### src/rtl/hsync_decoder.sv
// Horizontal timing decoder: measures line/sync/active widths, locks on repeats, recovers x.
// Optional error statistics enabled by defining HSYNC_DEC_STATS_EN.
module hsync_decoder #(
  parameter int CNT_WIDTH       = 12,
  parameter int LOCK_LINES      = 2,
  parameter bit SYNC_ACTIVE_LOW = 1'b1
) (
  input  logic                 clk_in,
  input  logic                 resetn,
  input  logic                 hsync,
  input  logic                 h_blank,
  output logic [CNT_WIDTH-1:0] x_pos,
  output logic                 x_valid,
  output logic [CNT_WIDTH-1:0] line_total,
  output logic [CNT_WIDTH-1:0] sync_width,
  output logic [CNT_WIDTH-1:0] active_width,
  output logic                 locked,
  output logic                 line_strobe,
  output logic                 mismatch,
  output logic [7:0]           err_count
);

  typedef enum logic [1:0] {SEEK, MEASURE, CHECK, LOCKED} state_t;

  localparam logic [CNT_WIDTH-1:0] CNT_MAX = '1;
  localparam logic [15:0]          LOCK_N  = 16'(LOCK_LINES);

  function automatic logic [CNT_WIDTH-1:0] sat_inc(input logic [CNT_WIDTH-1:0] v);
    return (v == CNT_MAX) ? v : v + 1'b1;
  endfunction

  state_t                 state_q, state_d;
  logic                   s_sync_q, s_sync_d, s_blank_q, s_blank_d;
  logic                   prev_sync_q, prev_blank_q;
  logic [CNT_WIDTH-1:0]   line_cnt_q, line_cnt_d, sync_cnt_q, sync_cnt_d, act_cnt_q, act_cnt_d;
  logic [15:0]            match_q, match_d;
  logic [CNT_WIDTH-1:0]   x_pos_q, x_pos_d, line_total_q, line_total_d;
  logic [CNT_WIDTH-1:0]   sync_width_q, sync_width_d, active_width_q, active_width_d;
  logic                   x_valid_q, x_valid_d, locked_q, locked_d;
  logic                   strobe_q, strobe_d, mismatch_q, mismatch_d;
  logic                   edge_det, diff, capture, sat_drop;

  always_comb begin
    s_sync_d  = SYNC_ACTIVE_LOW ? ~hsync : hsync;
    s_blank_d = h_blank;
    edge_det  = s_sync_q & ~prev_sync_q;
    sat_drop  = ~edge_det & (state_q != SEEK) & (line_cnt_q == CNT_MAX);
    diff      = (line_cnt_q != line_total_q) || (sync_cnt_q != sync_width_q) ||
                (act_cnt_q != active_width_q);

    if (edge_det) begin
      line_cnt_d = CNT_WIDTH'(1);
      sync_cnt_d = CNT_WIDTH'(1);
      act_cnt_d  = s_blank_q ? '0 : CNT_WIDTH'(1);
    end else begin
      line_cnt_d = sat_inc(line_cnt_q);
      sync_cnt_d = s_sync_q ? sat_inc(sync_cnt_q) : sync_cnt_q;
      act_cnt_d  = s_blank_q ? act_cnt_q : sat_inc(act_cnt_q);
    end

    state_d        = state_q;
    match_d        = match_q;
    locked_d       = locked_q;
    strobe_d       = 1'b0;
    mismatch_d     = 1'b0;
    capture        = 1'b0;
    line_total_d   = line_total_q;
    sync_width_d   = sync_width_q;
    active_width_d = active_width_q;

    // A leading edge takes priority over a simultaneous counter saturation.
    if (edge_det) begin
      strobe_d = (state_q != SEEK);
      case (state_q)
        SEEK:    state_d = MEASURE;
        MEASURE: begin
          capture = 1'b1;
          match_d = 16'd1;
          if (LOCK_LINES <= 1) begin
            state_d  = LOCKED;
            locked_d = 1'b1;
          end else begin
            state_d = CHECK;
          end
        end
        CHECK: begin
          if (diff) begin
            mismatch_d = 1'b1;
            capture    = 1'b1;
            match_d    = 16'd1;
          end else begin
            match_d = match_q + 16'd1;
            if (match_d >= LOCK_N) begin
              state_d  = LOCKED;
              locked_d = 1'b1;
            end
          end
        end
        default: begin
          if (diff) begin
            mismatch_d = 1'b1;
            capture    = 1'b1;
            match_d    = 16'd1;
            locked_d   = 1'b0;
            state_d    = CHECK;
          end
        end
      endcase
    end else if (sat_drop) begin
      state_d        = SEEK;
      locked_d       = 1'b0;
      match_d        = '0;
      line_total_d   = '0;
      sync_width_d   = '0;
      active_width_d = '0;
    end

    if (capture) begin
      line_total_d   = line_cnt_q;
      sync_width_d   = sync_cnt_q;
      active_width_d = act_cnt_q;
    end

    // x restarts on the first active pixel and holds through blanking.
    x_pos_d = x_pos_q;
    if (!s_blank_q) x_pos_d = prev_blank_q ? '0 : sat_inc(x_pos_q);
    x_valid_d = locked_d & ~s_blank_q;
  end

  always_ff @(posedge clk_in or negedge resetn) begin
    if (!resetn) begin
      state_q        <= SEEK;
      s_sync_q       <= 1'b0;
      s_blank_q      <= 1'b1;
      prev_sync_q    <= 1'b0;
      prev_blank_q   <= 1'b1;
      line_cnt_q     <= '0;
      sync_cnt_q     <= '0;
      act_cnt_q      <= '0;
      match_q        <= '0;
      x_pos_q        <= '0;
      x_valid_q      <= 1'b0;
      line_total_q   <= '0;
      sync_width_q   <= '0;
      active_width_q <= '0;
      locked_q       <= 1'b0;
      strobe_q       <= 1'b0;
      mismatch_q     <= 1'b0;
    end else begin
      state_q        <= state_d;
      s_sync_q       <= s_sync_d;
      s_blank_q      <= s_blank_d;
      prev_sync_q    <= s_sync_q;
      prev_blank_q   <= s_blank_q;
      line_cnt_q     <= line_cnt_d;
      sync_cnt_q     <= sync_cnt_d;
      act_cnt_q      <= act_cnt_d;
      match_q        <= match_d;
      x_pos_q        <= x_pos_d;
      x_valid_q      <= x_valid_d;
      line_total_q   <= line_total_d;
      sync_width_q   <= sync_width_d;
      active_width_q <= active_width_d;
      locked_q       <= locked_d;
      strobe_q       <= strobe_d;
      mismatch_q     <= mismatch_d;
    end
  end

`ifdef HSYNC_DEC_STATS_EN
  logic [7:0] err_q, err_d;

  always_comb begin
    err_d = err_q;
    if ((mismatch_d || sat_drop) && err_q != 8'hFF) err_d = err_q + 8'd1;
  end

  always_ff @(posedge clk_in or negedge resetn) begin
    if (!resetn) err_q <= '0;
    else         err_q <= err_d;
  end

  assign err_count = err_q;
`else
  assign err_count = '0;
`endif

  assign x_pos        = x_pos_q;
  assign x_valid      = x_valid_q;
  assign line_total   = line_total_q;
  assign sync_width   = sync_width_q;
  assign active_width = active_width_q;
  assign locked       = locked_q;
  assign line_strobe  = strobe_q;
  assign mismatch     = mismatch_q;

endmodule

### config.mk
export PLATFORM = ihp-sg13g2
export DESIGN_NAME = hsync_decoder
export DESIGN_NICKNAME = d
export VERILOG_FILES = /design/src/rtl/hsync_decoder.sv
export SDC_FILE = /design/constraint.sdc
export NUM_CORES = 1
export LEC_CHECK = 0
export ABC_AREA = 1
export BUFFER_PORTS_ARGS = -buffer_cell sg13g2_buf_4
export CAP_MARGIN = 20
export CORE_UTILIZATION = 55
export DETAILED_ROUTE_END_ITERATION = 10
export PLACE_DENSITY = 0.87
export SLEW_MARGIN = 0
export SYNTH_ARGS = -nofsm -noshare
export SYNTH_HDL_FRONTEND = slang
export SYNTH_SLANG_ARGS = --single-unit
### constraint.sdc
create_clock -name clk_in -period 3.4 [get_ports clk_in]
set_clock_uncertainty 0.1 [all_clocks]
set_input_delay 1.02 -clock clk_in [delete_from_list [all_inputs] [get_ports clk_in]]
set_output_delay 1.02 -clock clk_in [all_outputs]
set_load 0.05 [all_outputs]
Word-level counts from Yosys, hierarchy flattened --
Index checks and enable logic that the tools add are counted.
Operators by class: mux-type cells 39, $lt $le $gt $ge 1, reductions and logical operators 14, add/sub/neg operators 5, equality and inequality tests 20, bitwise logic cells 8
Operators with widths (number):
- 12-bit 2-to-1 mux | 15
- 16-bit 2-to-1 mux | 4
- 12-bit by 1-bit adder with 12-bit output, second input constant | 4
- 12-bit == test, second input constant | 4
- 16-bit case mux with 3 select lines | 1
- 12-bit inequality test | 3
- 16-bit by 1-bit adder with 16-bit output, second input constant | 1
- 16-bit by 2-bit greater-or-equal comparator with 1-bit output, second input constant | 1
- 1-bit 2-to-1 mux | 11
- 2-bit 2-to-1 mux | 5
- 2-bit inequality test, second input constant | 5
- 2-bit AND reduction | 4
- 2-bit nonzero test | 4
- 3-bit inequality test, second input constant | 2
- 2-bit case mux with 3 select lines | 1
- 5-bit by 1-bit inequality test with 1-bit output, second input constant | 1
- 1-bit AND | 4
- 2-bit by 1-bit inequality test with 1-bit output, second input constant | 2
- 4-bit by 1-bit inequality test with 1-bit output, second input constant | 1
- 1-bit NOT | 4
- 1-bit case mux with 2 select lines | 2
- 4-bit AND reduction | 1
- 3-bit AND reduction | 1
- 2-bit by 1-bit == test with 1-bit output, second input constant | 1
- 4 further kinds | 5
Storage, ports and cells: flip-flop bits (word level) 110, input port bits 4, output and inout bits 60, word-level logic and storage cells 104

Depth between registers and ports, before layout --
Gate-level depths: netlist (run 1).
depth after elaboration 8, depth in mapped cells 20, depth with buffers taken out 20

Worst setup path after synthesis (run 1) --
Ideal clock, no wire load.
kind flip-flop to flip-flop, start register line_total_q[7] (netlist: line_total[7]), end register line_total_q[8] (netlist: line_total[8]), arrival 1.637 ns, path buffers 3, period minus slack after synthesis 1.867 ns, setup time 0.130 ns, cell stages (with the launch flop) 14, setup slack 1.533 ns, required time 3.170 ns, cells stage by stage dfrbpq_1 -> xnor2_1 -> nand3_1 -> nor3_1 -> nand3_1 -> nor4_2 -> nand2_1 -> nand2_1 -> buf_1 -> and2_1 -> buf_8 -> buf_16 -> nand2_2 -> o21ai_1
On the way: cells in the longest elaborated chain, start to end 8, elaborated cells on any way between the ends 10, classes of those cells eq/ne (2); mux (4); reduce/logical (4)
RTL lines:
- from (decl) | RTL line 37 | logic [CNT_WIDTH-1:0] x_pos_q, x_pos_d, line_total_q, line_total_d;
- from (signal assigned) | RTL line 161 | line_total_q <= line_total_d;
- 12-bit inequality test (*) | RTL line 48 | diff = (line_cnt_q != line_total_q) || (sync_cnt_q != sync_width_q) ||
- 1-bit logical OR (*) (2 in series) | RTL line 48
- 1-bit 2-to-1 mux (*) | RTL line 87, 100
- 1-bit case mux with 2 select lines (*) | RTL line 74 | case (state_q)
- 1-bit 2-to-1 mux (*) | RTL line 72 | if (edge_det) begin
- 2-bit by 1-bit inequality test with 1-bit output (no line) / 2-bit nonzero test (equally long branches)
- 2-bit AND reduction (no line)
Every way passes the cells marked *; elsewhere a longest branch is shown, timed or not. A chain may end at the register's enable or synchronous reset.

Final worst setup path (run 1) --
start register line_cnt_q[0], end register sync_width_q[0] (netlist: sync_width[0])
On the way: cells in the longest elaborated chain, start to end 8, elaborated cells on any way between the ends 12, classes of those cells eq/ne (3); mux (4); bitwise (1); reduce/logical (4)
RTL lines:
- from (decl) | RTL line 35 | logic [CNT_WIDTH-1:0] line_cnt_q, line_cnt_d, sync_cnt_q, sync_cnt_d, act_cnt_q, act_cnt_d;
- from (signal assigned) | RTL line 155 | line_cnt_q <= line_cnt_d;
- 12-bit inequality test | RTL line 48
- 1-bit logical OR (2 in series) | RTL line 48
- 1-bit 2-to-1 mux | RTL line 87, 100
- 1-bit case mux with 2 select lines | RTL line 74
- 1-bit 2-to-1 mux | RTL line 72
- 2-bit by 1-bit inequality test with 1-bit output (no line) / 2-bit nonzero test (equally long branches)
- 2-bit AND reduction (no line)
- to (signal assigned) | RTL line 162 | sync_width_q <= sync_width_d;
- to (decl) | RTL line 38 | logic [CNT_WIDTH-1:0] sync_width_q, sync_width_d, active_width_q, active_width_d;
Several ways; a longest one is shown, not always the timed one.

==> out/metrics.cfg, run 1 <==
[placed_design]
pre_cts_ws_ns=1.05
routabilityCongestion=0.488
numPortBuffers=55
hpwl_mm=14.1
dp_cells=707

[setup_path]
critPathSlowestCell=buf_1
crit_cells=20
cp_data_required_time_ns=3.51
cpPeakStageDelay_ns=0.24
crit_path_cell_trace=nand2_2, nor2_2, inv_2, nor2_2, inv_2, nor2_2, nand2_2, nor2_2, nand2_2, nor2_2, nand2_2, nor2_2, nand2_2, nor2_2, nand2_2, and2_1, buf_1, buf_1, nand2_2, o21ai_1
cp_top_family=simple AND/OR/NAND/NOR gates
worstSetupPathType=register to register
cp-startpoint=line_cnt_q[0]
r2r-start=line_cnt_q[0]
ff2ff_path_depth=20
cp_max_fo=8
endpoint_kind=register
worst_r2r_endpoint=sync_width[0]
crit_path_end=sync_width[0]
arrival_ns=2.56
cp_num_buf_inv=4
r2r_slack_ns=0.95
critPathLaunchType=register

[timing]
finalCritPeriodShare_pct=72.0
max_freq_mhz=408
slew_headroom_pct=87.8
fanout_violations=1
rsz0062_at_grt=false
layout_min_cycle_time_ns=2.45
layout_setup_ws_ns=0.951
finalSetupTns_ns=0
tightest_slew_ns=0.306
hold_viol=0
slew_violations=0
setup_violations=0

[final_layout]
nets=730
fill_cells=869
final_core_util_pct=63.3
final_cell_mix=110 x dfrbpq_1, 89 x inv_1, 77 x o21ai_1, 73 x nand2_1, 56 x buf_4
antenna_cells=0
stdcell_count=726
layout-drive-gt1-share_pct=17.5
final_common_cell=dfrbpq_1
area_growth_pct=11.9

[die]
tap_cells=0
io_pins=64
rows=35
start_util_pct=56.6
die-height_um=170
die_w_um=170
die-area_mm2=0.0291
coreArea_mm2=0.0178

[min_path]
hp-class=register to register
worstHoldStart=s_sync_q

[run_status]
status=finished with violations
failed_checks=max-fanout violations

[clock_network]
cts_root_buf=buf_4
h-tree-depth=4
cts_resized=0
clk_latency_ns=0.35
cts_sinks=110
cts_tree=built
cts-buffers-inserted=17
path_clk_slew_ns=0.04
holdBufCountCts=0
cts.path.max_buffers=2
cts_setup_buffers=0

[global_routing]
grt_pass1_wl_mm=28.8
grt_max_degree=17
grt.total_usage_pct=8.60
antenna_found_initial=0
first_global_vias=4359
grt_overflow=0

[yosys]
yosysWarnings=1
netlist_instances=633
synthesis.area_mm2=0.0101
postSynthAreaPerCell_um2=15.9
ys_seq_area_share_pct=53.4
ys_ff_latch=110
ys_types=31

[detailed_routing]
num_vias=4482
avgViaCountPerCell=6.17
drt_first_iter_violations=307
first_pass_iters=5
wl_mm=18.0
ant_nets=0
post_drt_wl_per_cell_um=24.8
drc=0

[job]
drv_cap=0

[pwr]
powerDensity_mw_per_mm2=267
irDropWorstVdd_uv=2970
power.leakage_nw=481

-- cells in the mapped netlist --
cell type  number  area [um2]
nand2_1        73         530
nor4_2          1        21.8
xor2_1         21         305
nor3_1         16         145
a221oi_1        2        29.0
and2_1          2        18.1
xnor2_1        20         290
dfrbpq_1      110        5390
nand4_1        10         109
a21oi_1        27         245
buf_8           1        23.6
nor2_2          9        98.0
buf_1          20         145
nand2_2        38         414
a22oi_1         4        43.4
nand3_1        27         245
nor2b_1         7        63.5
inv_2           2        14.5
inv_1          87         474
nor4_1          3        32.7
tielo           1        7.26
nand2b_1        7        63.5
buf_16          3         136
or4_1           1        14.5
inv_4           2        21.8
a21o_1          7        88.9
o21ai_1        77         699
buf_2           2        18.1
a21oi_2         1        14.5
nor2_1         50         363
nor3_2          2        32.7
-- report_power, final --
part,total (mW),switching (mW),internal [mW]
registers,1.94,0.0657,1.87
logic,0.421,0.266,0.154
clock network,0.659,0.301,0.358
total,3.02,0.633,2.39
-- per-layer routing --
metal / up-vias / wire length, um / global-route usage [%]
Metal1: 2292 / - / -
Metal2: 2015 / 9700 / 22.8
Metal3: 171 / 7400 / 12.6
Metal4: 4 / 852 / 0.157
Metal5: - / 45 / 0
-- registers in the layout, indices dropped and copies added (netlist names) --
signal and flops:
x_pos 12, prev_blank_q 1, locked 1, sync_cnt_q 12, sync_width 12, match_q 16, x_valid 1, prev_sync_q 1
line_total 12, line_cnt_q 12, state_q 2, mismatch 1, act_cnt_q 12, s_sync_q 1, line_strobe 1, active_width 12
s_blank_q 1
-- worst min-delay path by stage --
| stage | to | slack [ns] | cells after the start |
|---|---|---|---|
| 6_report | prev_sync_q | 0.12 | 0 |
| 3_3_place_gp | prev_sync_q | 0.11 | 0 |
| 3_5_place_dp | prev_sync_q | 0.11 | 0 |
| 2_1_floorplan | prev_blank_q | 0.09 | 0 |
| 5_1_grt | prev_sync_q | 0.13 | 0 |
| 4_1_cts | prev_sync_q | 0.12 | 0 |
-- area by class of cell --
cell class | instances | area, um2 | area share, %
tie | 8 | 58.1 | 0.514
clock inverter | 2 | 10.9 | 0.0964
clock buffer | 17 | 392 | 3.47
sequential | 110 | 5390 | 47.7
multi-input combinational | 405 | 3860 | 34.2
inverter | 91 | 510 | 4.51
timing repair buffer | 93 | 1070 | 9.51
-- cell families after synthesis --
family | Yosys count | synth area share [%]
compound gates | 118 | 11.1
xor+xnor | 41 | 5.90
buf+inv | 117 | 8.25
flops | 110 | 53.4
other cells | 1 | 0.0719
simple gates | 246 | 21.3
-- stage by stage --
step           hold WS, ns  power (mW)  cell area (um2)
4_1_cts              0.124        3.03            11300
3_3_place_gp         0.112        2.37            10900
3_5_place_dp         0.113        2.38            10900
2_1_floorplan       0.0911        2.23            10100
5_1_grt              0.133        3.12            11300
6_report             0.123        3.02            11300
Power figures use the tool's default switching activity.
==> inputs of run 2 (changes only) <==
ABC_AREA = 0   (was 1)
PLACE_DENSITY = 0.86   (was 0.87)
clock period = 2.45 ns   (was 3.4 ns; I/O delays follow)
==> run 2 against run 1 <==
Synthesized cell count decreased by 0.63%; global-route usage is essentially flat; the run still ends with max-fanout violations unresolved; maximum frequency increased by 24%; core utilization decreased by 1.8 points; register-to-register slack worse by 0.47 ns; largest power group unchanged.
==> out/metrics.cfg, run 2 <==
[clock_network]
cts_tree=built
holdBufCountCts=0
path_clk_slew_ns=0.03
cts_resized=0
cts-buffers-inserted=17
cts_setup_buffers=0
h-tree-depth=4
cts_sinks=110
cts_root_buf=buf_8
cts.path.max_buffers=2
clk_latency_ns=0.30

[final_layout]
final_cell_mix=110 x dfrbpq_1, 55 x buf_4, 47 x nand2_1, 47 x buf_1, 45 x and2_1
register_area_mm2=0.00539
design_area_mm2=0.0122
multi_input_area_mm2=0.00470
nets=703
top_register=match_q
layout-drive-gt1-share_pct=12.6
fill_cells=969
final_common_cell=dfrbpq_1
area_growth_pct=9.99
antenna_cells=0
largest_reg_flops=16
final_core_util_pct=61.5

[setup_path]
critPathSlowestCell=nand4_1
arrival_ns=2.04
worstSetupPathType=register to register
cp-startpoint=line_cnt_q[10]
critPathLaunchType=register
worst_r2r_endpoint=sync_width[4]
cp_data_required_time_ns=2.52
crit_path_cell_trace=xor2_1, nor4_1, nand4_1, nor3_2, a21oi_2, buf_1, mux2_1
cpPeakStageDelay_ns=0.31
r2r_slack_ns=0.48
endpoint_kind=register
cp_max_fo=8
ff2ff_path_depth=7
r2r-start=line_cnt_q[10]

[min_path]
worstHoldStart=s_sync_q
hold_path_end=prev_sync_q
hold_depth=0
hp-class=register to register

[pwr]
total_power_mw=5.15
powerDensity_mw_per_mm2=423
power.leakage_nw=561
seqPwrFrac_pct=55.5
comb_power_share_pct=15.7
irDropWorstVdd_uv=3510
internal-power_mw=4.02
switching_share_pct=22.0
power_switching_mw=1.13
p_clk_share_pct=28.8

[yosys]
postSynthAreaPerCell_um2=17.6
ys_ff_latch=110
ys_seq_area_share_pct=48.6
synth_commonest_cells=110 x dfrbpq_1, 47 x nand2_1, 45 x and2_1
yosysMostFrequentCell=dfrbpq_1
synth_top_area_cell=dfrbpq_1
netlist_instances=629
synth_top_area_share_pct=48.6
ys_types=36
synthFlopType=dfrbpq_1
synthesis.area_mm2=0.0111
yosysWarnings=1
ys_top_cells_by_area=dfrbpq_1 49%, mux2_1 6.1%, xor2_1 5.8%

[placed_design]
pre_cts_ws_ns=0.504
placed_cell_area_mm2=0.0114
numPortBuffers=55
routabilityCongestion=0.513
hpwl_mm=14.8

[detailed_routing]
num_vias=4622
wirelength_metal2_mm=10.3
drc=0
ant_nets=0
wl_metal3_mm=8.30
post_drt_wl_per_cell_um=27.6
avgViaCountPerCell=6.61
first_pass_iters=4
drt_first_iter_violations=325
wl_mm=19.3
wl_metal4_um=726

[timing]
layout_setup_ws_ns=0.481
hold_viol=0
slew_violations=0
rsz0062_at_grt=false
fanout_violations=1
tightest_slew_ns=0.416
slew_headroom_pct=83.4
max_freq_mhz=508
setup_violations=0
finalCritPeriodShare_pct=80.4
layout_min_cycle_time_ns=1.97
finalSetupTns_ns=0

[global_routing]
first_global_vias=4727
grt_max_degree=17
grt_pass1_wl_mm=31.2
grt_overflow=0
grt.total_usage_pct=8.58
antenna_found_initial=0

[run_status]
status=finished with violations
failed_checks=max-fanout violations

[die]
die_w_um=177
die-height_um=177
io_pins=64
coreArea_mm2=0.0198
tap_cells=0
rows=37
start_util_pct=55.9
die-area_mm2=0.0313

[job]
drv_cap=0

-- run 2: cell count changes after synthesis, sizes merged, moves of 16 or more --
cell / delta
a21oi: +16
and2: +43
buf: +32
inv: -66
mux2: +37
nand2: -63
nor2: -21
o21ai: -37
xor2: +23
-- run 2: logic make-up (layout without fill, tap and decap cells) --
kind of cell / Yosys count / after routing / synth area share (%)
multiplexers: 37 / 37 / 6.06
AND/OR/NAND/NOR: 238 / 238 / 19.9
XOR/XNOR: 54 / 54 / 7.08
AO/OA/AOI/OAI: 106 / 106 / 9.45
flip-flops: 110 / 110 / 48.6
buffers and inverters: 83 / 146 / 8.84
other: 1 / 8 / 0.0655
-- run 2: layer usage --
layer | track usage (%) | share of wire [%]
Metal2 | 22.2 | 53
Metal3 | 12.7 | 43
Metal4 | 0.506 | 3.8
Metal5 | 0 | 0
-- run 2: critical path: cells and delay by family, from the launching register on --
family | cells | cell delay [ns]
simple gates | 3 | 0.74
flops | 1 | 0.24
buf+inv | 1 | 0.24
compound gates | 1 | 0.21
mux | 1 | 0.18
xor+xnor | 1 | 0.14
-- run 2: worst max-delay path by stage --
stage	end	depth (start not counted)
after global routing	sync_width[2]	7
after detailed placement	sync_width[6]	7
final	sync_width[4]	7
after global placement	sync_width[1]	7
after floorplan	active_width[6]	8
after CTS	sync_width[4]	7
-- run 2: through the flow --
| step | instances | hold slack [ns] |
|---|---|---|
| 4_1_cts | 699 | 0.178 |
| 5_1_grt | 699 | 0.194 |
| 3_5_place_dp | 680 | 0.172 |
| 2_1_floorplan | 636 | 0.110 |
| 3_3_place_gp | 680 | 0.164 |
| 6_report | 699 | 0.180 |
-- run 2: area by class of cell --
type	instances	area share, %
clock buffer	17	6.15
clock inverter	2	0.0893
inverter	25	1.12
multi-input combinational	435	38.6
sequential	110	44.2
tie	8	0.476
timing repair buffer	102	9.35
-- run 2: power groups by stage --
stage / combinational (mW) / sequential, mW / clock [mW]
2_1_floorplan: 0.572 / 2.96 / 0
3_3_place_gp: 0.784 / 2.87 / 0
3_5_place_dp: 0.809 / 2.88 / 0
4_1_cts: 0.812 / 2.86 / 1.51
5_1_grt: 0.872 / 2.88 / 1.57
6_report: 0.808 / 2.86 / 1.48
==> inputs of run 3 (changes only) <==
CORE_UTILIZATION = 54   (was 55)
PLACE_DENSITY = 0.88   (was 0.86)
clock period = 1.7 ns   (was 2.45 ns; I/O delays follow)
==> run 3 against run 2 <==
Die area grew 1.5%; sequential power up 42%; sequential cell count did not move; core utilization up 1.7 points; sequential share of layout area decreased by 1.4 points; count of clock-buffer cells in the layout is the same; worst hold slack improved by 0.043 ns; the run still ends with max-fanout violations unresolved; first-iteration DRC count up 8.6%; global-route usage is 0.33 points higher; largest cell class unchanged; design area rose by 3.4%; highest routed layer is now Metal5; wire length is 6.1% higher.
==> out/metrics.cfg, run 3 (same netlist as run 2, synthesis figures left out) <==
[run_status]
status=finished with violations
failed_checks=max-fanout violations

[final_layout]
antenna_cells=0
layout-drive-gt1-share_pct=15.6
nets=742
largest_reg_flops=16
design_area_mm2=0.0126
final_cell_mix=107 x dfrbpq_1, 68 x buf_1, 59 x buf_4, 47 x nand2_1, 45 x and2_1
area_growth_pct=13.7
top_register=match_q
final_common_cell=dfrbpq_1

[timing]
layout_min_cycle_time_ns=1.62
finalSetupTns_ns=0
layout_setup_ws_ns=0.0815
setup_violations=0
tightest_slew_ns=0.429
fanout_violations=1
finalCritPeriodShare_pct=95.2
slew_headroom_pct=82.9
slew_violations=0
hold_viol=0
max_freq_mhz=618

[global_routing]
grt_util_metal3_pct=12.9
grt_pass1_wl_mm=32.9
grtUsagemetal4_pct=0.228
busiest_layer=Metal2
grt.total_usage_pct=8.91
grtUsagemetal2_pct=23.7
grt_overflow=0
antenna_found_initial=0
grt_max_degree=17
first_global_vias=4937

[setup_path]
critPathSlowestCell=dfrbpq_1
critPathLaunchType=register
ff2ff_path_depth=9
cp_num_buf_inv=3
worst_r2r_endpoint=sync_width[10]
arrival_ns=1.69
r2r-start=act_cnt_q[10]
endpoint_kind=register
worstSetupPathType=register to register
crit_path_cell_trace=xor2_1, nor4_2, nand4_1, buf_1, nor3_2, a21oi_2, buf_4, buf_2, mux2_1
r2r_slack_ns=0.08
cpPeakStageDelay_ns=0.23
cp_top_family=simple AND/OR/NAND/NOR gates
cp_data_required_time_ns=1.77
cp_max_fo=7

[die]
die_w_um=178
io_pins=64
tap_cells=0
start_util_pct=55.6
die-height_um=178
coreArea_mm2=0.0199
die-area_mm2=0.0318
rows=37

[clock_network]
holdBufCountCts=0
cts_tree=built
h-tree-depth=4
cts.path.max_buffers=2
cts_sinks=110
clk_latency_ns=0.30
cts_root_buf=buf_8
cts-buffers-inserted=17
path_clk_slew_ns=0.03

[pwr]
total_power_mw=7.53
irDropWorstVdd_uv=12100
power.leakage_nw=555
powerDensity_mw_per_mm2=598

[detailed_routing]
wirelength_metal2_mm=11.2
num_vias=4831
avgViaCountPerCell=6.55
wl_metal3_mm=8.40
wl_metal4_um=862
post_drt_wl_per_cell_um=27.7
drt_first_iter_violations=353
drc=0
first_pass_iters=4
ant_nets=0
wl_mm=20.5

[min_path]
hold_depth=1
worstHoldStart=line_cnt_q[0]
hp-class=register to register
hold_path_end=line_cnt_q[0]

[job]
drv_cap=0

[placed_design]
placed_cell_area_mm2=0.0118
routabilityCongestion=0.504
pre_cts_ws_ns=0.0507
hpwl_mm=15.7
numPortBuffers=55

## run 3: how the worst max path moves through the flow
stage,slack (ns),startpoint,depth (start not counted),to
2_1_floorplan,0.02,active_width[6],8,active_width[6]
6_report,0.08,act_cnt_q[10],9,sync_width[10]
5_1_grt,-0.03,act_cnt_q[10],9,sync_width[6]
3_5_place_dp,0.05,sync_cnt_q[7],9,active_width[1]
4_1_cts,0.04,sync_cnt_q[7],9,active_width[1]
3_3_place_gp,0.09,line_cnt_q[7],8,match_q[7]
## run 3: where the power goes
group          total, mW  switching, mW  internal [mW]
combinational       1.32          0.758          0.564
clock               2.14          0.729           1.41
sequential          4.07          0.196           3.87
## run 3: layout make-up
cell class	instances	area (um2)
clock buffers	17	749
clock inverters	2	10.9
fillers	938	7340
inverters	25	136
multi-input cells	435	4760
flip-flops and latches	110	5390
tie cells	8	58.1
repair buffers	141	1490
## run 3: through the flow
| stage | cells | utilization [%] | hold slack [ns] |
|---|---|---|---|
| global route | 738 | 63.2 | 0.187 |
| global placement | 718 | 59.0 | 0.196 |
| finish | 738 | 63.2 | 0.223 |
| floorplan | 636 | - | 0.110 |
| detailed placement | 718 | 59.0 | 0.190 |
| CTS | 737 | 62.8 | 0.218 |
## run 3: repair_timing
item | 4_1_cts | 5_1_grt
setup buffers | 0 | 1
resized for setup | 0 | 14
setup endpoints to repair | 0 | 47
## run 3: metal layers
layer,share of wire (%),vias up
Metal1,-,2429
Metal5,0.029,-
Metal3,41,186
Metal2,55,2214
Metal4,4.2,2
